Note: the PDK is modified. The flow below ran on IHP SG13G2 with a modified .lib file, in which the cells' delays, pin capacitances and power were randomly rescaled. The results are therefore not those of the original IHP SG13G2. The other PDK files (.lef, .gds, wire RC) are unchanged.

<file path="src/rtl/vp_update_sched_if.sv">
// rtl/vp_update_sched_if.sv - feedback-lane and table-update handshake bundle for vp_update_sched
interface vp_update_sched_if #(
  parameter int P_NUM_PRED    = 2,
  parameter int P_INDEX_WIDTH = 11
);
  logic [P_NUM_PRED-1:0][31:0] fb_pc_i;
  logic [P_NUM_PRED-1:0][31:0] fb_actual_i;
  logic [P_NUM_PRED-1:0]       fb_mispredict_i;
  logic [P_NUM_PRED-1:0]       fb_conf_i;
  logic [P_NUM_PRED-1:0]       fb_valid_i;
  logic                        fb_ready_o;

  logic                        upd_valid_o;
  logic                        upd_ready_i;
  logic                        upd_clear_o;
  logic [P_INDEX_WIDTH-1:0]    upd_index_o;
  logic [31:0]                 upd_pc_o;
  logic [31:0]                 upd_value_o;
  logic                        upd_mispredict_o;
  logic                        upd_conf_o;

  // Scheduler side: consumes feedback lanes, produces table writes.
  modport slave (
    input  fb_pc_i, fb_actual_i, fb_mispredict_i, fb_conf_i, fb_valid_i,
    output fb_ready_o,
    output upd_valid_o, upd_clear_o, upd_index_o, upd_pc_o, upd_value_o,
    output upd_mispredict_o, upd_conf_o,
    input  upd_ready_i
  );

  // Environment side: feedback producer and predictor table.
  modport master (
    output fb_pc_i, fb_actual_i, fb_mispredict_i, fb_conf_i, fb_valid_i,
    input  fb_ready_o,
    input  upd_valid_o, upd_clear_o, upd_index_o, upd_pc_o, upd_value_o,
    input  upd_mispredict_o, upd_conf_o,
    output upd_ready_i
  );
endinterface

</file>
<file path="src/rtl/vp_update_sched.sv">
// rtl/vp_update_sched.sv - value-predictor table update scheduler (init sweep + update queue); optional VP_UPD_COALESCE_EN
module vp_update_sched #(
  parameter int P_NUM_PRED    = 2,
  parameter int P_FIFO_DEPTH  = 8,
  parameter int P_INDEX_WIDTH = 11
) (
  input  logic                clk_i,
  input  logic                rst_i,
  input  logic                flush_i,
  vp_update_sched_if.slave    bus,
  output logic                busy_o
);

  localparam int AW = (P_FIFO_DEPTH > 1) ? $clog2(P_FIFO_DEPTH) : 1;
  localparam int CW = $clog2(P_FIFO_DEPTH + 1);
  localparam logic [P_INDEX_WIDTH-1:0] LAST_IDX = '1;

  typedef enum logic [1:0] {
    ST_IDLE,
    ST_INIT,
    ST_RUN
  } state_t;

  state_t                   state_q, state_d;
  logic [P_INDEX_WIDTH-1:0] init_idx_q, init_idx_d;
  logic [AW-1:0]            rd_ptr_q, rd_ptr_d;
  logic [AW-1:0]            wr_ptr_q, wr_ptr_d;
  logic [CW-1:0]            count_q, count_d;

  logic [31:0] mem_pc    [P_FIFO_DEPTH];
  logic [31:0] mem_value [P_FIFO_DEPTH];
  logic        mem_mis   [P_FIFO_DEPTH];
  logic        mem_conf  [P_FIFO_DEPTH];

  logic [P_NUM_PRED-1:0] lane_keep;
  logic [P_NUM_PRED-1:0] lane_en;
  logic [AW-1:0]         lane_slot [P_NUM_PRED];
  logic [CW-1:0]         enq_cnt;
  logic [CW-1:0]         free_slots;
  logic                  fb_ready;
  logic                  deq;

  // Readiness depends only on registered state, never on this cycle's handshakes.
  assign free_slots     = CW'(P_FIFO_DEPTH) - count_q;
  assign fb_ready       = (state_q == ST_RUN) && (free_slots >= CW'(P_NUM_PRED));
  assign bus.fb_ready_o = fb_ready;

  always_comb begin
    lane_keep = bus.fb_valid_i;
`ifdef VP_UPD_COALESCE_EN
    // A later lane hitting the same table entry supersedes earlier ones.
    for (int i = 0; i < P_NUM_PRED; i++) begin
      for (int j = i + 1; j < P_NUM_PRED; j++) begin
        if (bus.fb_valid_i[j] &&
            (bus.fb_pc_i[j][P_INDEX_WIDTH+1:2] == bus.fb_pc_i[i][P_INDEX_WIDTH+1:2])) begin
          lane_keep[i] = 1'b0;
        end
      end
    end
`endif
  end

  // Kept lanes are packed into consecutive slots in ascending lane order.
  always_comb begin
    lane_en = lane_keep & {P_NUM_PRED{fb_ready && !flush_i}};
    enq_cnt = '0;
    for (int i = 0; i < P_NUM_PRED; i++) begin
      lane_slot[i] = wr_ptr_q + enq_cnt[AW-1:0];
      if (lane_en[i]) begin
        enq_cnt = enq_cnt + CW'(1);
      end
    end
  end

  always_comb begin
    state_d              = state_q;
    init_idx_d           = init_idx_q;
    rd_ptr_d             = rd_ptr_q;
    wr_ptr_d             = wr_ptr_q;
    count_d              = count_q;
    deq                  = 1'b0;
    busy_o               = 1'b1;
    bus.upd_valid_o      = 1'b0;
    bus.upd_clear_o      = 1'b0;
    bus.upd_index_o      = '0;
    bus.upd_pc_o         = '0;
    bus.upd_value_o      = '0;
    bus.upd_mispredict_o = 1'b0;
    bus.upd_conf_o       = 1'b0;

    case (state_q)
      ST_IDLE: begin
        state_d    = ST_INIT;
        init_idx_d = '0;
      end

      ST_INIT: begin
        bus.upd_valid_o = 1'b1;
        bus.upd_clear_o = 1'b1;
        bus.upd_index_o = init_idx_q;
        if (flush_i) begin
          init_idx_d = '0;
        end else if (bus.upd_ready_i) begin
          init_idx_d = init_idx_q + P_INDEX_WIDTH'(1);
          if (init_idx_q == LAST_IDX) begin
            state_d = ST_RUN;
          end
        end
      end

      ST_RUN: begin
        busy_o               = 1'b0;
        bus.upd_valid_o      = (count_q != '0);
        bus.upd_index_o      = mem_pc[rd_ptr_q][P_INDEX_WIDTH+1:2];
        bus.upd_pc_o         = mem_pc[rd_ptr_q];
        bus.upd_value_o      = mem_value[rd_ptr_q];
        bus.upd_mispredict_o = mem_mis[rd_ptr_q];
        bus.upd_conf_o       = mem_conf[rd_ptr_q];
        if (flush_i) begin
          state_d    = ST_INIT;
          init_idx_d = '0;
          rd_ptr_d   = '0;
          wr_ptr_d   = '0;
          count_d    = '0;
        end else begin
          deq      = (count_q != '0) && bus.upd_ready_i;
          rd_ptr_d = rd_ptr_q + AW'(deq);
          wr_ptr_d = wr_ptr_q + enq_cnt[AW-1:0];
          count_d  = count_q + enq_cnt - CW'(deq);
        end
      end

      default: begin
        state_d = ST_IDLE;
      end
    endcase
  end

  always_ff @(posedge clk_i) begin
    if (rst_i) begin
      state_q    <= ST_IDLE;
      init_idx_q <= '0;
      rd_ptr_q   <= '0;
      wr_ptr_q   <= '0;
      count_q    <= '0;
    end else begin
      state_q    <= state_d;
      init_idx_q <= init_idx_d;
      rd_ptr_q   <= rd_ptr_d;
      wr_ptr_q   <= wr_ptr_d;
      count_q    <= count_d;
    end
  end

  // Queue storage needs no reset: count/pointers define which slots are live.
  always_ff @(posedge clk_i) begin
    for (int i = 0; i < P_NUM_PRED; i++) begin
      if (lane_en[i] && !rst_i) begin
        mem_pc[lane_slot[i]]    <= bus.fb_pc_i[i];
        mem_value[lane_slot[i]] <= bus.fb_actual_i[i];
        mem_mis[lane_slot[i]]   <= bus.fb_mispredict_i[i];
        mem_conf[lane_slot[i]]  <= bus.fb_conf_i[i];
      end
    end
  end

endmodule
</file>
<file path="src/flat_wrapper.sv">
// flat-port wrapper written by rule: the top's interface ports become plain ports
module vp_update_sched_flat 
#(
  parameter int P_NUM_PRED    = 2,
  parameter int P_FIFO_DEPTH  = 8,
  parameter int P_INDEX_WIDTH = 11
)
  (clk_i, rst_i, flush_i, busy_o, bus_fb_pc_i, bus_fb_actual_i, bus_fb_mispredict_i, bus_fb_conf_i, bus_fb_valid_i, bus_fb_ready_o, bus_upd_valid_o, bus_upd_clear_o, bus_upd_index_o, bus_upd_pc_o, bus_upd_value_o, bus_upd_mispredict_o, bus_upd_conf_o, bus_upd_ready_i);
  vp_update_sched_if #(.P_NUM_PRED(P_NUM_PRED), .P_INDEX_WIDTH(P_INDEX_WIDTH)) bus_i ();
  input  logic clk_i;
  input  logic rst_i;
  input  logic flush_i;
  output logic busy_o;
  input wire logic [$bits(bus_i.fb_pc_i)-1:0] bus_fb_pc_i;
  input wire logic [$bits(bus_i.fb_actual_i)-1:0] bus_fb_actual_i;
  input wire logic [$bits(bus_i.fb_mispredict_i)-1:0] bus_fb_mispredict_i;
  input wire logic [$bits(bus_i.fb_conf_i)-1:0] bus_fb_conf_i;
  input wire logic [$bits(bus_i.fb_valid_i)-1:0] bus_fb_valid_i;
  output wire logic [$bits(bus_i.fb_ready_o)-1:0] bus_fb_ready_o;
  output wire logic [$bits(bus_i.upd_valid_o)-1:0] bus_upd_valid_o;
  output wire logic [$bits(bus_i.upd_clear_o)-1:0] bus_upd_clear_o;
  output wire logic [$bits(bus_i.upd_index_o)-1:0] bus_upd_index_o;
  output wire logic [$bits(bus_i.upd_pc_o)-1:0] bus_upd_pc_o;
  output wire logic [$bits(bus_i.upd_value_o)-1:0] bus_upd_value_o;
  output wire logic [$bits(bus_i.upd_mispredict_o)-1:0] bus_upd_mispredict_o;
  output wire logic [$bits(bus_i.upd_conf_o)-1:0] bus_upd_conf_o;
  input wire logic [$bits(bus_i.upd_ready_i)-1:0] bus_upd_ready_i;
  assign bus_i.fb_pc_i = bus_fb_pc_i;
  assign bus_i.fb_actual_i = bus_fb_actual_i;
  assign bus_i.fb_mispredict_i = bus_fb_mispredict_i;
  assign bus_i.fb_conf_i = bus_fb_conf_i;
  assign bus_i.fb_valid_i = bus_fb_valid_i;
  assign bus_fb_ready_o = bus_i.fb_ready_o;
  assign bus_upd_valid_o = bus_i.upd_valid_o;
  assign bus_upd_clear_o = bus_i.upd_clear_o;
  assign bus_upd_index_o = bus_i.upd_index_o;
  assign bus_upd_pc_o = bus_i.upd_pc_o;
  assign bus_upd_value_o = bus_i.upd_value_o;
  assign bus_upd_mispredict_o = bus_i.upd_mispredict_o;
  assign bus_upd_conf_o = bus_i.upd_conf_o;
  assign bus_i.upd_ready_i = bus_upd_ready_i;
  vp_update_sched #(.P_NUM_PRED(P_NUM_PRED), .P_FIFO_DEPTH(P_FIFO_DEPTH), .P_INDEX_WIDTH(P_INDEX_WIDTH)) u_core (.clk_i(clk_i), .rst_i(rst_i), .flush_i(flush_i), .bus(bus_i), .busy_o(busy_o));
endmodule
</file>
<file path="config.mk">
export PLATFORM = ihp-sg13g2
export DESIGN_NAME = vp_update_sched_flat
export DESIGN_NICKNAME = d
export VERILOG_FILES = /design/src/rtl/vp_update_sched_if.sv /design/src/rtl/vp_update_sched.sv /design/src/flat_wrapper.sv
export SDC_FILE = /design/constraint.sdc
export NUM_CORES = 1
export LEC_CHECK = 0
export BUFFER_PORTS_ARGS = -buffer_cell sg13g2_buf_2
export CORE_MARGIN = 25
export CORE_UTILIZATION = 55
export DETAILED_ROUTE_END_ITERATION = 8
export LIB_FILES = /design/modified/sg13g2_stdcell_typ_1p20V_25C.lib
export PLACE_DENSITY_LB_ADDON = 0.05
export SLEW_MARGIN = 20
export SYNTH_ARGS = -nofsm -noshare
export SYNTH_HDL_FRONTEND = slang
export SYNTH_SLANG_ARGS = --single-unit
</file>
<file path="constraint.sdc">
create_clock -name clk_i -period 2.5 [get_ports clk_i]
set_clock_uncertainty 0.15 [all_clocks]
set_input_delay 0.375 -clock clk_i [delete_from_list [all_inputs] [get_ports clk_i]]
set_output_delay 0.375 -clock clk_i [all_outputs]
set_load 0.02 [all_outputs]
</file>
<file path="ihp-sg13g2_excerpts/config.mk">
# Excerpt of ihp-sg13g2/config.mk
# A value set with ?= is a default, which the design's own settings replace.
export DONT_USE_CELLS += \
sg13g2_lgcp_1 \
sg13g2_sighold \
sg13g2_slgcp_1 \
sg13g2_dfrbp_2
export CORE_MARGIN ?= 17.5
export PLACE_DENSITY ?= 0.65
export MIN_ROUTING_LAYER    ?= Metal2
export MAX_ROUTING_LAYER    ?= Metal5
</file>
<file path="ihp-sg13g2_excerpts/tech.lef">
# Excerpt of ihp-sg13g2/lef/sg13g2_tech.lef
LAYER Metal1
  TYPE ROUTING ;
  DIRECTION HORIZONTAL ;
  PITCH 0.42 ;
  WIDTH 0.16 ;
END Metal1
LAYER Metal2
  TYPE ROUTING ;
  DIRECTION VERTICAL ;
  PITCH 0.48 ;
  WIDTH 0.20 ;
END Metal2
LAYER Metal3
  TYPE ROUTING ;
  DIRECTION HORIZONTAL ;
  PITCH 0.42 ;
  WIDTH 0.20 ;
END Metal3
LAYER Metal4
  TYPE ROUTING ;
  DIRECTION VERTICAL ;
  PITCH 0.48 ;
  WIDTH 0.20 ;
END Metal4
LAYER Metal5
  TYPE ROUTING ;
  DIRECTION HORIZONTAL ;
  PITCH 0.42 ;
  WIDTH 0.20 ;
END Metal5
# Excerpt of ihp-sg13g2/lef/sg13g2_stdcell.lef
SITE CoreSite
  CLASS CORE ;
  SIZE 0.48 BY 3.78 ;
END CoreSite
</file>
<file path="ihp-sg13g2_excerpts/setRC.tcl">
# Excerpt of ihp-sg13g2/setRC.tcl
# Resistance in kohm and capacitance in pF, per um of wire. Final timing uses extracted values instead.
set_layer_rc -layer Metal2 -resistance 2.53519E-03 -capacitance 1.69121E-04
set_layer_rc -layer Metal3 -resistance 1.54329E-03 -capacitance 1.82832E-04
set_layer_rc -layer Metal4 -resistance 6.31424E-04 -capacitance 1.66454E-04
set_layer_rc -layer Metal5 -resistance 6.84051E-04 -capacitance 8.57431E-05
set_wire_rc -signal -resistance 2.07259E-03 -capacitance 1.73072E-04
set_wire_rc -clock -resistance 2.48603E-03 -capacitance 1.44812E-04
</file>
<file path="ihp-sg13g2_excerpts/modified/cells.lib">
/* modified .lib: these are not the original PDK's values */
/* Excerpt of the modified library that the flow read. Cells: for some kinds of gate, the type with
   the most instances after synthesis of run 1. It also covers part of the worst setup path after
   synthesis of run 1. Delay tables are given for some arcs of that path, cut to the rows and
   columns near its slews and loads. Of an arc's conditions, only those that set its delay on the
   path are kept. The other tables are samples, cut to their first index points. Everything else is
   left out. */
/* /design/modified/sg13g2_stdcell_typ_1p20V_25C.lib (modified) */
library (sg13g2_stdcell_typ_1p20V_25C) {
  delay_model : table_lookup;
  capacitive_load_unit (1,pf);
  leakage_power_unit : "1pW";
  time_unit : "1ns";
  voltage_unit : "1V";
  input_threshold_pct_fall : 50;
  input_threshold_pct_rise : 50;
  nom_voltage : 1.2;
  output_threshold_pct_fall : 50;
  output_threshold_pct_rise : 50;
  slew_lower_threshold_pct_fall : 20;
  slew_lower_threshold_pct_rise : 20;
  slew_upper_threshold_pct_fall : 80;
  slew_upper_threshold_pct_rise : 80;
  power_lut_template (POWER_7x7ds1) {
    variable_1 : input_transition_time;
    variable_2 : total_output_net_capacitance;
  }
  lu_table_template (TIMING_DELAY_7x7ds1) {
    variable_1 : input_net_transition;
    variable_2 : total_output_net_capacitance;
  }
  power_lut_template (passive_POWER_7x1ds1) {
    variable_1 : input_transition_time;
  }
  cell (sg13g2_a22oi_1) {
    area : 10.8486;
    cell_leakage_power : 151.363;
    pin (Y) {
      direction : "output";
      function : "!((A1*A2)+(B1*B2))";
      max_capacitance : 0.3;
      timing () {
        related_pin : "A1";
        timing_sense : negative_unate;
        timing_type : combinational;
        when : "(A2 * B1)";
        cell_rise (TIMING_DELAY_7x7ds1) {
          index_1 ("0.0186, 0.0966, 0.174");
          index_2 ("0.001, 0.0234, 0.039");
          values ( \
            "0.0946318, 0.324712, 0.482547", \
            "0.143549, 0.382998, 0.541485", \
            "0.172638, 0.431513, 0.591418" \
          );
        }
      }
    }
    pin (A1) {
      direction : "input";
      capacitance : 0.00332086;
      rise_capacitance : 0.00329621;
      fall_capacitance : 0.00334552;
    }
    pin (A2) {
      direction : "input";
      capacitance : 0.00331239;
      rise_capacitance : 0.00336735;
      fall_capacitance : 0.00325743;
    }
    pin (B1) {
      direction : "input";
      capacitance : 0.00325052;
      rise_capacitance : 0.0033973;
      fall_capacitance : 0.00310375;
    }
    pin (B2) {
      direction : "input";
      capacitance : 0.00322647;
      rise_capacitance : 0.00329431;
      fall_capacitance : 0.00315864;
    }
  }
  cell (sg13g2_and2_1) {
    area : 9.072;
    cell_leakage_power : 143.114;
    pin (X) {
      direction : "output";
      function : "(A*B)";
      max_capacitance : 0.3;
    }
    pin (A) {
      direction : "input";
      capacitance : 0.00310192;
      rise_capacitance : 0.00310413;
      fall_capacitance : 0.0030997;
    }
    pin (B) {
      direction : "input";
      capacitance : 0.00309407;
      rise_capacitance : 0.00315919;
      fall_capacitance : 0.00302894;
    }
  }
  cell (sg13g2_and2_2) {
    area : 10.8864;
    pin (X) {
      direction : "output";
      function : "(A*B)";
      max_capacitance : 0.6;
      timing () {
        related_pin : "B";
        timing_sense : positive_unate;
        timing_type : combinational;
        cell_fall (TIMING_DELAY_7x7ds1) {
          index_1 ("0.0186, 0.0966");
          index_2 ("0.001, 0.0468, 0.078");
          values ( \
            "0.109511, 0.204581, 0.256821", \
            "0.167795, 0.264141, 0.316434" \
          );
        }
      }
    }
    pin (A) {
      direction : "input";
      capacitance : 0.00309714;
      rise_capacitance : 0.00310202;
      fall_capacitance : 0.00309225;
    }
    pin (B) {
      direction : "input";
      capacitance : 0.00311493;
      rise_capacitance : 0.00318592;
      fall_capacitance : 0.00304394;
    }
  }
  cell (sg13g2_buf_1) {
    area : 7.2576;
    cell_leakage_power : 177.61;
    pin (X) {
      direction : "output";
      function : "A";
      max_capacitance : 0.3;
    }
    pin (A) {
      direction : "input";
      capacitance : 0.00303294;
      rise_capacitance : 0.00307226;
      fall_capacitance : 0.00299363;
    }
  }
  cell (sg13g2_buf_8) {
    area : 23.5872;
    pin (X) {
      direction : "output";
      function : "A";
      max_capacitance : 2.4;
      timing () {
        related_pin : "A";
        timing_sense : positive_unate;
        timing_type : combinational;
        cell_fall (TIMING_DELAY_7x7ds1) {
          index_1 ("0.0186, 0.0966, 0.174, 0.3294");
          index_2 ("0.001, 0.1872, 0.312");
          values ( \
            "0.0895179, 0.182589, 0.233309", \
            "0.142281, 0.23707, 0.287875", \
            "0.177411, 0.275273, 0.326099", \
            "0.228157, 0.33296, 0.383871" \
          );
        }
      }
    }
    pin (A) {
      direction : "input";
      capacitance : 0.0114781;
      rise_capacitance : 0.0116699;
      fall_capacitance : 0.0112864;
    }
  }
  cell (sg13g2_dfrbpq_1) {
    area : 48.9888;
    cell_leakage_power : 561.568;
    pin (Q) {
      direction : "output";
      function : "IQ";
      max_capacitance : 0.3;
      timing () {
        related_pin : "CLK";
        timing_sense : non_unate;
        timing_type : rising_edge;
        cell_fall (TIMING_DELAY_7x7ds1) {
          index_1 ("0.0186, 0.0966");
          index_2 ("0.001, 0.0234, 0.039");
          values ( \
            "0.203656, 0.276036, 0.321725", \
            "0.2533, 0.325846, 0.371716" \
          );
        }
      }
    }
    pin (CLK) {
      direction : "input";
      capacitance : 0.00271429;
      rise_capacitance : 0.00290996;
      fall_capacitance : 0.002486;
      internal_power () {
        rise_power (passive_POWER_7x1ds1) {
          index_1 ("0.0186, 0.0966");
          values ( \
            "0.0157969, 0.0152445" \
          );
        }
      }
    }
    pin (D) {
      direction : "input";
      capacitance : 0.00139123;
      rise_capacitance : 0.00138134;
      fall_capacitance : 0.00140113;
    }
    pin (RESET_B) {
      direction : "input";
      capacitance : 0.00498493;
      rise_capacitance : 0.00499466;
      fall_capacitance : 0.00497681;
    }
    ff (IQ,IQN) {
      clear : "RESET_B'";
      clocked_on : "CLK";
      next_state : "D";
    }
  }
  cell (sg13g2_inv_1) {
    area : 5.4432;
    cell_leakage_power : 82.5342;
    pin (Y) {
      direction : "output";
      function : "!(A)";
      max_capacitance : 0.3;
      timing () {
        related_pin : "A";
        timing_sense : negative_unate;
        timing_type : combinational;
        cell_rise (TIMING_DELAY_7x7ds1) {
          index_1 ("0.0186, 0.0966");
          index_2 ("0.001, 0.0234, 0.039");
          values ( \
            "0.0292019, 0.120554, 0.181955", \
            "0.0565634, 0.180878, 0.244726" \
          );
        }
      }
    }
    pin (A) {
      direction : "input";
      capacitance : 0.00395708;
      rise_capacitance : 0.0040285;
      fall_capacitance : 0.00388568;
    }
  }
  cell (sg13g2_mux4_1) {
    area : 38.1024;
    cell_leakage_power : 897.402;
    pin (X) {
      direction : "output";
      function : "(A0*(!S0*!S1))+(A1*(S0*!S1))+(A2*(!S0*S1))+(A3*(S0*S1))";
      max_capacitance : 0.3;
      timing () {
        related_pin : "A0";
        timing_sense : positive_unate;
        timing_type : combinational;
        cell_rise (TIMING_DELAY_7x7ds1) {
          index_1 ("0.0186, 0.0966, 0.174");
          index_2 ("0.001, 0.0234, 0.039");
          values ( \
            "0.147118, 0.232377, 0.280492", \
            "0.182377, 0.267781, 0.315914", \
            "0.211863, 0.298282, 0.346437" \
          );
        }
      }
      internal_power () {
        related_pin : "S1";
        rise_power (POWER_7x7ds1) {
          index_1 ("0.0186, 0.0966, 0.174");
          index_2 ("0.001, 0.0234, 0.039");
          values ( \
            "0.00743647, 0.00773567, 0.00778137", \
            "0.00772987, 0.00809227, 0.00811607", \
            "0.00800182, 0.00827592, 0.00834792" \
          );
        }
      }
    }
    pin (A0) {
      direction : "input";
      capacitance : 0.00361712;
      rise_capacitance : 0.00367364;
      fall_capacitance : 0.0035606;
    }
    pin (A1) {
      direction : "input";
      capacitance : 0.00358766;
      rise_capacitance : 0.00364072;
      fall_capacitance : 0.00353462;
    }
    pin (A2) {
      direction : "input";
      capacitance : 0.00361537;
      rise_capacitance : 0.00366964;
      fall_capacitance : 0.00356109;
    }
    pin (A3) {
      direction : "input";
      capacitance : 0.00369565;
      rise_capacitance : 0.00374841;
      fall_capacitance : 0.00364289;
    }
    pin (S0) {
      direction : "input";
      capacitance : 0.0107234;
      rise_capacitance : 0.0127799;
      fall_capacitance : 0.00866697;
    }
    pin (S1) {
      direction : "input";
      capacitance : 0.00652346;
      rise_capacitance : 0.00659529;
      fall_capacitance : 0.00645164;
    }
  }
  cell (sg13g2_nand2_1) {
    area : 7.2576;
    cell_leakage_power : 82.0581;
    pin (Y) {
      direction : "output";
      function : "!(A*B)";
      max_capacitance : 0.3;
    }
    pin (A) {
      direction : "input";
      capacitance : 0.00343426;
      rise_capacitance : 0.00348389;
      fall_capacitance : 0.00338462;
    }
    pin (B) {
      direction : "input";
      capacitance : 0.00354396;
      rise_capacitance : 0.00368428;
      fall_capacitance : 0.00340364;
    }
  }
  cell (sg13g2_nand4_1) {
    area : 10.8864;
    pin (Y) {
      direction : "output";
      function : "!(A*B*C*D)";
      max_capacitance : 0.3;
      timing () {
        related_pin : "C";
        timing_sense : negative_unate;
        timing_type : combinational;
        cell_fall (TIMING_DELAY_7x7ds1) {
          index_1 ("0.0186, 0.0966");
          index_2 ("0.001, 0.0234, 0.039");
          values ( \
            "0.110074, 0.357388, 0.527673", \
            "0.145728, 0.399072, 0.569936" \
          );
        }
      }
    }
    pin (A) {
      direction : "input";
      capacitance : 0.00341653;
      rise_capacitance : 0.00345394;
      fall_capacitance : 0.0033791;
    }
    pin (B) {
      direction : "input";
      capacitance : 0.0035823;
      rise_capacitance : 0.00369731;
      fall_capacitance : 0.00346729;
    }
    pin (C) {
      direction : "input";
      capacitance : 0.00360459;
      rise_capacitance : 0.00373472;
      fall_capacitance : 0.00347447;
    }
    pin (D) {
      direction : "input";
      capacitance : 0.00356921;
      rise_capacitance : 0.00371431;
      fall_capacitance : 0.00342413;
    }
  }
  cell (sg13g2_nor2_1) {
    area : 7.2576;
    cell_leakage_power : 88.7281;
    pin (Y) {
      direction : "output";
      function : "!(A+B)";
      max_capacitance : 0.3;
      timing () {
        related_pin : "A";
        timing_sense : negative_unate;
        timing_type : combinational;
        cell_rise (TIMING_DELAY_7x7ds1) {
          index_1 ("0.0186, 0.0966");
          index_2 ("0.001, 0.0234");
          values ( \
            "0.0427869, 0.176375", \
            "0.0669228, 0.208121" \
          );
        }
      }
    }
    pin (A) {
      direction : "input";
      capacitance : 0.00340556;
      rise_capacitance : 0.00337364;
      fall_capacitance : 0.00343748;
    }
    pin (B) {
      direction : "input";
      capacitance : 0.00326935;
      rise_capacitance : 0.0033519;
      fall_capacitance : 0.00318678;
    }
  }
  cell (sg13g2_o21ai_1) {
    area : 9.072;
    cell_leakage_power : 198.825;
    pin (Y) {
      direction : "output";
      function : "!((A1+A2)*B1)";
      max_capacitance : 0.3;
      timing () {
        related_pin : "A1";
        timing_sense : negative_unate;
        timing_type : combinational;
        cell_rise (TIMING_DELAY_7x7ds1) {
          index_1 ("0.0186, 0.0966, 0.174");
          index_2 ("0.001, 0.0234, 0.039");
          values ( \
            "0.078873, 0.26388, 0.390561", \
            "0.112511, 0.302118, 0.429133", \
            "0.134383, 0.334843, 0.462323" \
          );
        }
      }
      internal_power () {
        related_pin : "B1";
        rise_power (POWER_7x7ds1) {
          index_1 ("0.0186, 0.0966, 0.174");
          index_2 ("0.001, 0.0234");
          values ( \
            "0.00198506, 0.00258703", \
            "0.00180529, 0.00231037", \
            "0.00197909, 0.00214082" \
          );
        }
      }
    }
    pin (A1) {
      direction : "input";
      capacitance : 0.0043493;
      rise_capacitance : 0.00446879;
      fall_capacitance : 0.00422981;
    }
    pin (A2) {
      direction : "input";
      capacitance : 0.00430937;
      rise_capacitance : 0.00455053;
      fall_capacitance : 0.00406822;
    }
    pin (B1) {
      direction : "input";
      capacitance : 0.00414042;
      rise_capacitance : 0.00425651;
      fall_capacitance : 0.00402434;
    }
  }
  cell (sg13g2_or2_1) {
    area : 9.072;
    cell_leakage_power : 198.768;
    pin (X) {
      direction : "output";
      function : "(A+B)";
      max_capacitance : 0.3;
      timing () {
        related_pin : "A";
        timing_sense : positive_unate;
        timing_type : combinational;
        cell_rise (TIMING_DELAY_7x7ds1) {
          index_1 ("0.0186, 0.0966");
          index_2 ("0.001, 0.0234");
          values ( \
            "0.0721494, 0.156596", \
            "0.119719, 0.204836" \
          );
        }
      }
    }
    pin (A) {
      direction : "input";
      capacitance : 0.00244406;
      rise_capacitance : 0.00243471;
      fall_capacitance : 0.00245341;
    }
    pin (B) {
      direction : "input";
      capacitance : 0.00227415;
      rise_capacitance : 0.00232547;
      fall_capacitance : 0.00222282;
    }
  }
  cell (sg13g2_tiehi) {
    area : 7.2576;
    cell_leakage_power : 50.5175;
    pin (L_HI) {
      direction : "output";
      function : "1";
    }
  }
  cell (sg13g2_xnor2_1) {
    area : 14.5152;
    cell_leakage_power : 220.087;
    pin (Y) {
      direction : "output";
      function : "!(A^B)";
      max_capacitance : 0.3;
      timing () {
        related_pin : "B";
        timing_sense : non_unate;
        timing_type : combinational;
        cell_rise (TIMING_DELAY_7x7ds1) {
          index_1 ("0.0186, 0.0966, 0.174");
          index_2 ("0.001, 0.0234");
          values ( \
            "0.068353, 0.261304", \
            "0.109387, 0.313523", \
            "0.135121, 0.363221" \
          );
        }
      }
    }
    pin (A) {
      direction : "input";
      capacitance : 0.0069148;
      rise_capacitance : 0.00695563;
      fall_capacitance : 0.00687398;
    }
    pin (B) {
      direction : "input";
      capacitance : 0.00625862;
      rise_capacitance : 0.00628482;
      fall_capacitance : 0.00623242;
    }
  }
}
</file>
The following results are with the modified .lib, not the original.
=== Use of the excerpt's cells after synthesis of run 1 ===
{| class="wikitable"
|+ Instances and area
! cell !! count !! total area (um^2)
|-
| dfrbpq_1 || 554 || 27,139.8
|-
| o21ai_1 || 549 || 4,980.5
|-
| a22oi_1 || 407 || 4,415.4
|-
| inv_1 || 341 || 1,856.1
|-
| nand2_1 || 277 || 2,010.4
|-
| buf_1 || 225 || 1,633.0
|-
| mux4_1 || 132 || 5,029.5
|-
| and2_1 || 77 || 698.5
|-
| buf_8 || 72 || 1,698.3
|-
| nor2_1 || 34 || 246.8
|-
| or2_1 || 7 || 63.5
|-
| nand4_1 || 6 || 65.3
|-
| xnor2_1 || 5 || 72.6
|-
| and2_2 || 1 || 10.9
|-
| tiehi || 1 || 7.3
|-
| other types (25) || 667 || 7,553.3
|-
| total || 3,355 || 57,481.1
|}

=== Worst setup path after synthesis of run 1, arc by arc ===
OpenSTA, ideal clock, no wires.

* Path kind: flip-flop to flip-flop
* Clock arrival at the launching flip-flop: 0.0000 ns

{| class="wikitable"
|+ Arcs
! cell !! pins !! transitions !! input slew (ns) !! fanout !! load (pF) !! arc delay (ns) !! output arrival (ns)
|-
| dfrbpq_1 || CLK -> Q || rise -> fall || 0.0000 || 1 || 0.0225 || 0.2611 || 0.2611
|-
| buf_16 || A -> X || fall -> fall || 0.1004 || 8 || 0.0242 || 0.1499 || 0.4110
|-
| and2_2 || B -> X || fall -> fall || 0.0332 || 2 || 0.0067 || 0.1323 || 0.5434
|-
| a22oi_1 || A1 -> Y || fall -> rise || 0.0398 || 1 || 0.0117 || 0.2187 || 0.7621
|-
| buf_8 || A -> X || rise -> rise || 0.2403 || 10 || 0.0443 || 0.2152 || 0.9773
|-
| nand4_1 || C -> Y || rise -> fall || 0.0634 || 1 || 0.0048 || 0.1725 || 1.1499
|-
| buf_4 || A -> X || fall -> fall || 0.1310 || 5 || 0.0260 || 0.1827 || 1.3326
|-
| xnor2_1 || B -> Y || fall -> rise || 0.0545 || 2 || 0.0123 || 0.1874 || 1.5199
|-
| a21oi_2 || A1 -> Y || rise -> fall || 0.1954 || 1 || 0.0113 || 0.2005 || 1.7204
|-
| buf_8 || A -> X || fall -> fall || 0.1410 || 3 || 0.0450 || 0.1853 || 1.9057
|-
| buf_16 || A -> X || fall -> fall || 0.0519 || 10 || 0.1076 || 0.1392 || 2.0449
|-
| buf_16 || A -> X || fall -> fall || 0.0522 || 10 || 0.0296 || 0.1196 || 2.1645
|-
| a21o_1 || A2 -> X || fall -> fall || 0.0322 || 1 || 0.0014 || 0.1875 || 2.3520
|}

* Arrival time: 2.3520 ns
* Data required time: 2.1847 ns
* Setup slack: -0.1673 ns

The following results are with the modified .lib, not the original.
==> impl_metrics.py, run 1 <==
metrics = {
    "status": {
        "run_status": "complete, but fails checks",
        "failed_checks": "fanout limit, setup timing",
    },
    "clock_tree": {
        "cts_root_buf": "buf_16",
        "htreeDepth": 4,
        "clkSlewWorstSetupHoldPaths_ns": 0.04,
        "clockBufferDepth": 3,
        "cts_tree": "done",
        "numCtsBuffers": 87,
        "clock-sinks": 554,
        "clk_latency_ns": 0.58,
    },
    "route": {
        "wl_per_cell_um": 34.4,
        "vias": 29200,
        "drc": 0,
        "drt_iter0_drc": 1939,
        "antenna_left": 0,
        "first_pass_iters": 5,
        "via_per_inst": 6.59,
        "routed_wl_um": 153000,
    },
    "worst_setup_path": {
        "arrival_ns": 3.25,
        "cp.required_ns": 2.73,
        "crit_fanout": 6,
        "crit_path_start_kind": "flop",
        "cp-end-kind": "flop",
        "worstSetupPathType": "flop to flop",
    },
    "floorplanning": {
        "num_tap_cells": 0,
        "core_area_mm2": 0.104,
        "die_w_um": 373,
        "dieHeight_um": 373,
        "die_area_mm2": 0.139,
        "io-pin-count": 219,
        "std_cell_rows": 85,
        "initial_core_util_pct": 55.5,
    },
    "power_and_ir_drop": {
        "ir_drop_mv": 21.5,
        "total_power_mw": 27.7,
        "seq_power_share_pct": 57.8,
        "switching_share_pct": 12.6,
        "pwr-share-clk_pct": 40.6,
        "p_comb_share_pct": 1.6,
        "p_leak_nw": 2770,
        "switching_power_mw": 3.48,
        "internal-power_mw": 24.2,
        "powerDensity_mw_per_mm2": 353,
    },
    "cells_and_area": {
        "n_antenna_cell": 0,
        "seq_area_mm2": 0.0271,
        "drive_gt1_share_pct": 21.8,
        "multi_input_area_mm2": 0.0235,
        "area_delta_synth_final_pct": 36.4,
        "finalNonFillerCells": 4431,
        "fillerInstances": 4152,
        "final_nets": 4560,
        "post-route-util_pct": 75.6,
    },
    "place": {
        "dp_hpwl_um": 110000,
        "portBuffers": 218,
        "place.gp.congestion": 0.548,
        "place_ws_ns": -0.530,
        "placedCellCount": 4222,
    },
    "sta": {
        "fmax_mhz": 331,
        "fin_crit_sh_pct": 121,
        "maxSlewHeadroom_pct": 79.0,
        "setup_violations": 610,
        "tightest_slew_ns": 0.527,
        "hold_slack_ns": 0.0726,
        "fanout_violations": 1,
        "period_needed_ns": 3.02,
        "layout_setup_ws_ns": -0.524,
        "hold_viol_final": 0,
        "rsz0062_at_grt": "yes",
        "drv_slew": 0,
    },
    "synthesis": {
        "ys_seq_area_share_pct": 47.2,
        "ys_ff_latch": 554,
        "ys_warn_count": 1,
        "synth_top_area_share_pct": 47.2,
        "synth_area_mm2": 0.0575,
        "synth_cell_type_count": 40,
        "synth_commonest_cells": "dfrbpq_1, o21ai_1, a22oi_1, inv_1, nand2_1",
        "syn-instance-count": 3355,
        "yosys.area.top_type": "dfrbpq_1",
        "synth_most_common_cell": "dfrbpq_1",
        "synth_ff_type": "dfrbpq_1",
        "synth_area_leaders": "dfrbpq_1, mux4_1, o21ai_1",
        "synth.avg_cell_area_um2": 17.1,
    },
    "global_routing": {
        "grt_start_max_net_pins": 17,
        "grt_pass1_wl_um": 220000,
        "track_usage_pct": 13.6,
        "antenna_found_initial": 0,
        "overflow": 0,
        "first_global_vias": 28900,
    },
    "hold_path": {
        "min_path_type": "input port to flop",
    },
    "job": {
        "drv_cap": 0,
    },
}
-- per-layer routing --
layer / routed length (um) / track usage [%] / vias to the layer above
Metal2: 74800 / 32.3 / 13800
Metal5: 155 / 0 / -
Metal1: - / - / 13900
Metal4: 9360 / 0.435 / 26
Metal3: 68200 / 22.5 / 1401
-- worst max-delay path: stages, from the launching register on --
cell and delay [ns]:
dfrbpq_2 0.25, and2_2 0.15, a22oi_1 0.32, buf_2 0.32, buf_8 0.17, buf_8 0.11
nand2_2 0.11, buf_1 0.16, nor4_2 0.29, buf_2 0.24, buf_8 0.16, buf_8 0.14
a22oi_1 0.15, o21ai_1 0.12
-- cells in the final DEF, fill, tap and decap left out, types with 53 or more instances in the layout --
cell type  synthesis  routed
and2_1            77      76
nand2_1          277     225
buf_1            225     158
a22oi_1          407     407
a21o_1           145     145
inv_1            341     341
a21oi_2            2      68
dfrbpq_1         554     549
nand2_2            1      53
buf_8             72     209
o21ai_1          549     549
buf_2             96     295
nand2b_1          77      77
nand3_1          142     142
buf_16            15     275
tiehi              1     554
mux4_1           132     132
-- flip-flops by register name, summed over array words and instances, names as in the netlist, named ones only --
| register | count |
|---|---|
| u_core.init_idx_q | 11 |
| u_core.count_q | 4 |
| u_core.state_q | 2 |
| u_core.rd_ptr_q | 3 |
| u_core.mem_pc | 256 |
| u_core.wr_ptr_q | 3 |
| u_core.mem_mis | 8 |
| u_core.mem_conf | 8 |
| u_core.mem_value | 256 |
-- power by group through the flow --
| stage | Sequential [mW] | Clock (mW) | Combinational [mW] |
|---|---|---|---|
| floorplan | 16.2 | 0 | 0.268 |
| global placement | 16.2 | 0 | 0.395 |
| detailed placement | 16.2 | 0 | 0.400 |
| CTS | 16.0 | 11.3 | 0.410 |
| global route | 16.0 | 11.6 | 0.482 |
| finish | 16.0 | 11.2 | 0.444 |
-- what timing repair did --
item,in CTS,in global routing
setup endpoints to repair,610,612
hold endpoints to repair,6,1
resized for setup,484,199
setup buffers,78,44
pin swaps,219,97
cloned,0,0
hold buffers,6,1
-- final cells by class --
cell class / count / area share [%]
tie cells: 554 / 5.13
repair buffers: 882 / 22.3
flip-flops and latches: 554 / 34.6
inverters: 343 / 2.40
multi-input cells: 2000 / 30.0
clock buffers: 97 / 5.61
clock inverters: 1 / 0.0139
-- per-stage QoR --
step	setup TNS, ns	cell area (um2)
after floorplan	-10.14	61600
after global placement	-149.64	65900
after detailed placement	-184.81	65900
after CTS	-103.34	75900
after global routing	-253.87	78400
final	-203.26	78400
-- kinds of logic (layout without fill, tap and decap cells) --
group                     Yosys count  count (layout)  synth area share (%)
other                               1             554                0.0126
DFF                               554             554                  47.2
AOI/OAI and AO/OA                1196            1196                  21.1
xor gates and xnor gates            6               6                 0.152
and+or+nand+nor                   662             662                  9.65
buffers and inverters             800            1323                  13.0
muxes                             136             136                  8.88
-- path summary, 6_finish.rpt --
kind | start | to | slack (ns) | cells past startpoint
worst max-delay path | u_core.count_q[1] | u_core.mem_pc[5][9] | -0.52 | 13
worst min-delay path | rst_i | u_core.wr_ptr_q[1] | 0.07 | 3
worst max register to register | u_core.count_q[1] | u_core.mem_pc[5][9] | -0.52 | 13
worst min register to register | u_core.mem_value[0][19] | u_core.mem_value[0][19] | 0.27 | 2
(Power assumes the default switching activity.)
==> run 2: changes to the inputs <==
- CELL_PAD_IN_SITES_DETAIL_PLACEMENT: not set -> 0
- CELL_PAD_IN_SITES_GLOBAL_PLACEMENT: not set -> 1
- CORE_UTILIZATION: 55 -> 45
- SLEW_MARGIN: 20 -> 25
The following results are with the modified .lib, not the original.
==> run 2 against run 1 <==
  * The run still ends with fanout limit, setup timing unresolved
  * Die area is 19% higher
  * Non-clock buffer count up 11
  * Combinational power rose by 2%
  * Flip-flop and latch count unchanged
  * Worst setup slack worse by 0.0090 ns
  * Sequential power barely moved
  * Cell count is 0.25% higher
  * Global-route usage down 2.1 points
  * Sequential share of layout area rose by 0.48 points
  * Final area shrank 1.4%
  * Clock power hardly changed
  * Core utilization decreased by 15 points
  * Critical endpoint is now u_core.mem_pc[6][22]
==> impl_metrics.py, run 2 (synthesis results as in run 1) <==
metrics = {
    "status": {
        "run_status": "complete, but fails checks",
        "failed_checks": "fanout limit, setup timing",
    },
    "worst_setup_path": {
        "crit_fanout": 8,
        "worstSetupPathType": "flop to flop",
        "reg2reg_depth": 11,
        "worstPathCellList": "and2_2, a22oi_1, buf_2, nand4_1, buf_2, xnor2_1, a21oi_2, buf_8, buf_16, buf_8, a21o_1",
        "arrival_ns": 3.29,
        "max_stage_delay_ns": 0.36,
        "critical-path-slowest-cell": "nand4_1",
        "cp.required_ns": 2.76,
        "cp-end-kind": "flop",
        "crit_path_start_kind": "flop",
    },
    "cells_and_area": {
        "drive_gt1_share_pct": 21.0,
        "n_antenna_cell": 0,
        "final_nets": 4571,
        "layout_common_cells": "tiehi, o21ai_1, dfrbpq_1, a22oi_1, inv_1",
        "finalInstanceArea_mm2": 0.0773,
        "area_delta_synth_final_pct": 34.5,
        "final_common_cell": "tiehi",
    },
    "place": {
        "portBuffers": 218,
        "placed_area_mm2": 0.0664,
        "place.gp.congestion": 0.519,
        "place_ws_ns": -1.10,
        "dp_hpwl_um": 115000,
    },
    "route": {
        "antenna_left": 0,
        "routed_wl_um": 151000,
        "vias": 27900,
        "via_per_inst": 6.27,
        "drc": 0,
        "drt_iter0_drc": 1956,
        "wl_per_cell_um": 34.0,
        "first_pass_iters": 5,
    },
    "global_routing": {
        "grt_util_metal4_pct": 0.243,
        "grt_start_max_net_pins": 17,
        "grt_util_metal2_pct": 26.0,
        "grt_util_metal3_pct": 20.2,
        "busiest_layer": "Metal2",
        "antenna_found_initial": 0,
        "grt_pass1_wl_um": 220000,
        "track_usage_pct": 11.5,
        "first_global_vias": 28600,
        "overflow": 0,
    },
    "sta": {
        "fanout_violations": 1,
        "maxSlewHeadroom_pct": 83.4,
        "drv_slew": 0,
        "tightest_slew_ns": 0.417,
        "layout_setup_ws_ns": -0.533,
        "fmax_mhz": 330,
        "hold_viol_final": 0,
        "period_needed_ns": 3.03,
        "setup_violations": 605,
        "rsz0062_at_grt": "yes",
        "fin_crit_sh_pct": 121,
        "hold_slack_ns": 0.0876,
    },
    "floorplanning": {
        "io-pin-count": 219,
        "num_tap_cells": 0,
        "core_area_mm2": 0.127,
        "die_area_mm2": 0.166,
        "std_cell_rows": 94,
        "die_w_um": 407,
        "dieHeight_um": 407,
        "initial_core_util_pct": 45.4,
    },
    "clock_tree": {
        "numCtsBuffers": 87,
        "clock-sinks": 554,
        "cts_root_buf": "buf_16",
        "htreeDepth": 4,
        "clkSlewWorstSetupHoldPaths_ns": 0.04,
        "clk_latency_ns": 0.58,
        "cts_tree": "done",
        "clockBufferDepth": 3,
    },
    "power_and_ir_drop": {
        "seq_power_share_pct": 57.7,
        "internal-power_mw": 24.2,
        "switching_power_mw": 3.52,
        "ir_drop_mv": 27.2,
        "switching_share_pct": 12.7,
        "powerDensity_mw_per_mm2": 359,
        "total_power_mw": 27.8,
        "p_comb_share_pct": 1.6,
        "pwr-share-clk_pct": 40.7,
        "p_leak_nw": 3970,
    },
    "hold_path": {
        "min_path_cells": 3,
        "min_path_type": "input port to flop",
    },
    "job": {
        "drv_cap": 0,
    },
}
## run 2: final timing paths
path,from,end,slack (ns)
max,u_core.count_q[1],u_core.mem_pc[6][22],-0.53
min,bus_fb_pc_i[56],u_core.mem_pc[3][24],0.09
max reg2reg,u_core.count_q[1],u_core.mem_pc[6][22],-0.53
min reg2reg,u_core.mem_value[0][24],u_core.mem_value[0][24],0.26
## run 2: cell type report
type	count	area [um2]
Fill cell	6384	49400
Sequential cell	554	27100
Multi-Input combinational cell	2000	23500
Timing Repair Buffer	893	16400
Clock buffer	97	4400
Tie cell	554	4020
Inverter	343	1890
Clock inverter	1	10.9
## run 2: power by group through the flow
stage / Clock [mW] / Combinational [mW] / Sequential, mW
floorplan: 0 / 0.268 / 16.2
global placement: 0 / 0.397 / 16.2
detailed placement: 0 / 0.401 / 16.2
CTS: 11.3 / 0.429 / 16.0
global route: 11.7 / 0.492 / 16.0
finish: 11.3 / 0.451 / 16.0
## run 2: per-layer routing
layer | wire length (um) | part of all wire [%]
Metal3 | 71800 | 47
Metal2 | 74100 | 49
Metal4 | 5030 | 3.3
Metal5 | 207 | 0.14
## run 2: worst max-delay path, delay by kind of cell, from the launching register on
family                 cells  cell delay, ns
AND/OR/NAND/NOR            2            0.51
XOR/XNOR                   1            0.28
buffers and inverters      5            0.96
AO/OA/AOI/OAI              3            0.69
flip-flops                 1            0.26
## run 2: per-stage QoR
stage / setup TNS, ns / std cells / utilization, %
after floorplan: -10.14 / 3908 / -
after global placement: -235.65 / 4239 / 52.4
after detailed placement: -258.40 / 4240 / 52.4
after CTS: -161.42 / 4384 / 58.1
after global routing: -245.79 / 4442 / 61.0
final: -186.84 / 4442 / 61.0
## run 2: timing repair
action | 4_1_cts | 5_1_grt
pin swaps | 93 | 101
hold endpoints to repair | 27 | 0
setup buffers | 30 | 60
setup endpoints to repair | 610 | 613
resized for setup | 267 | 271
hold buffers | 20 | 0
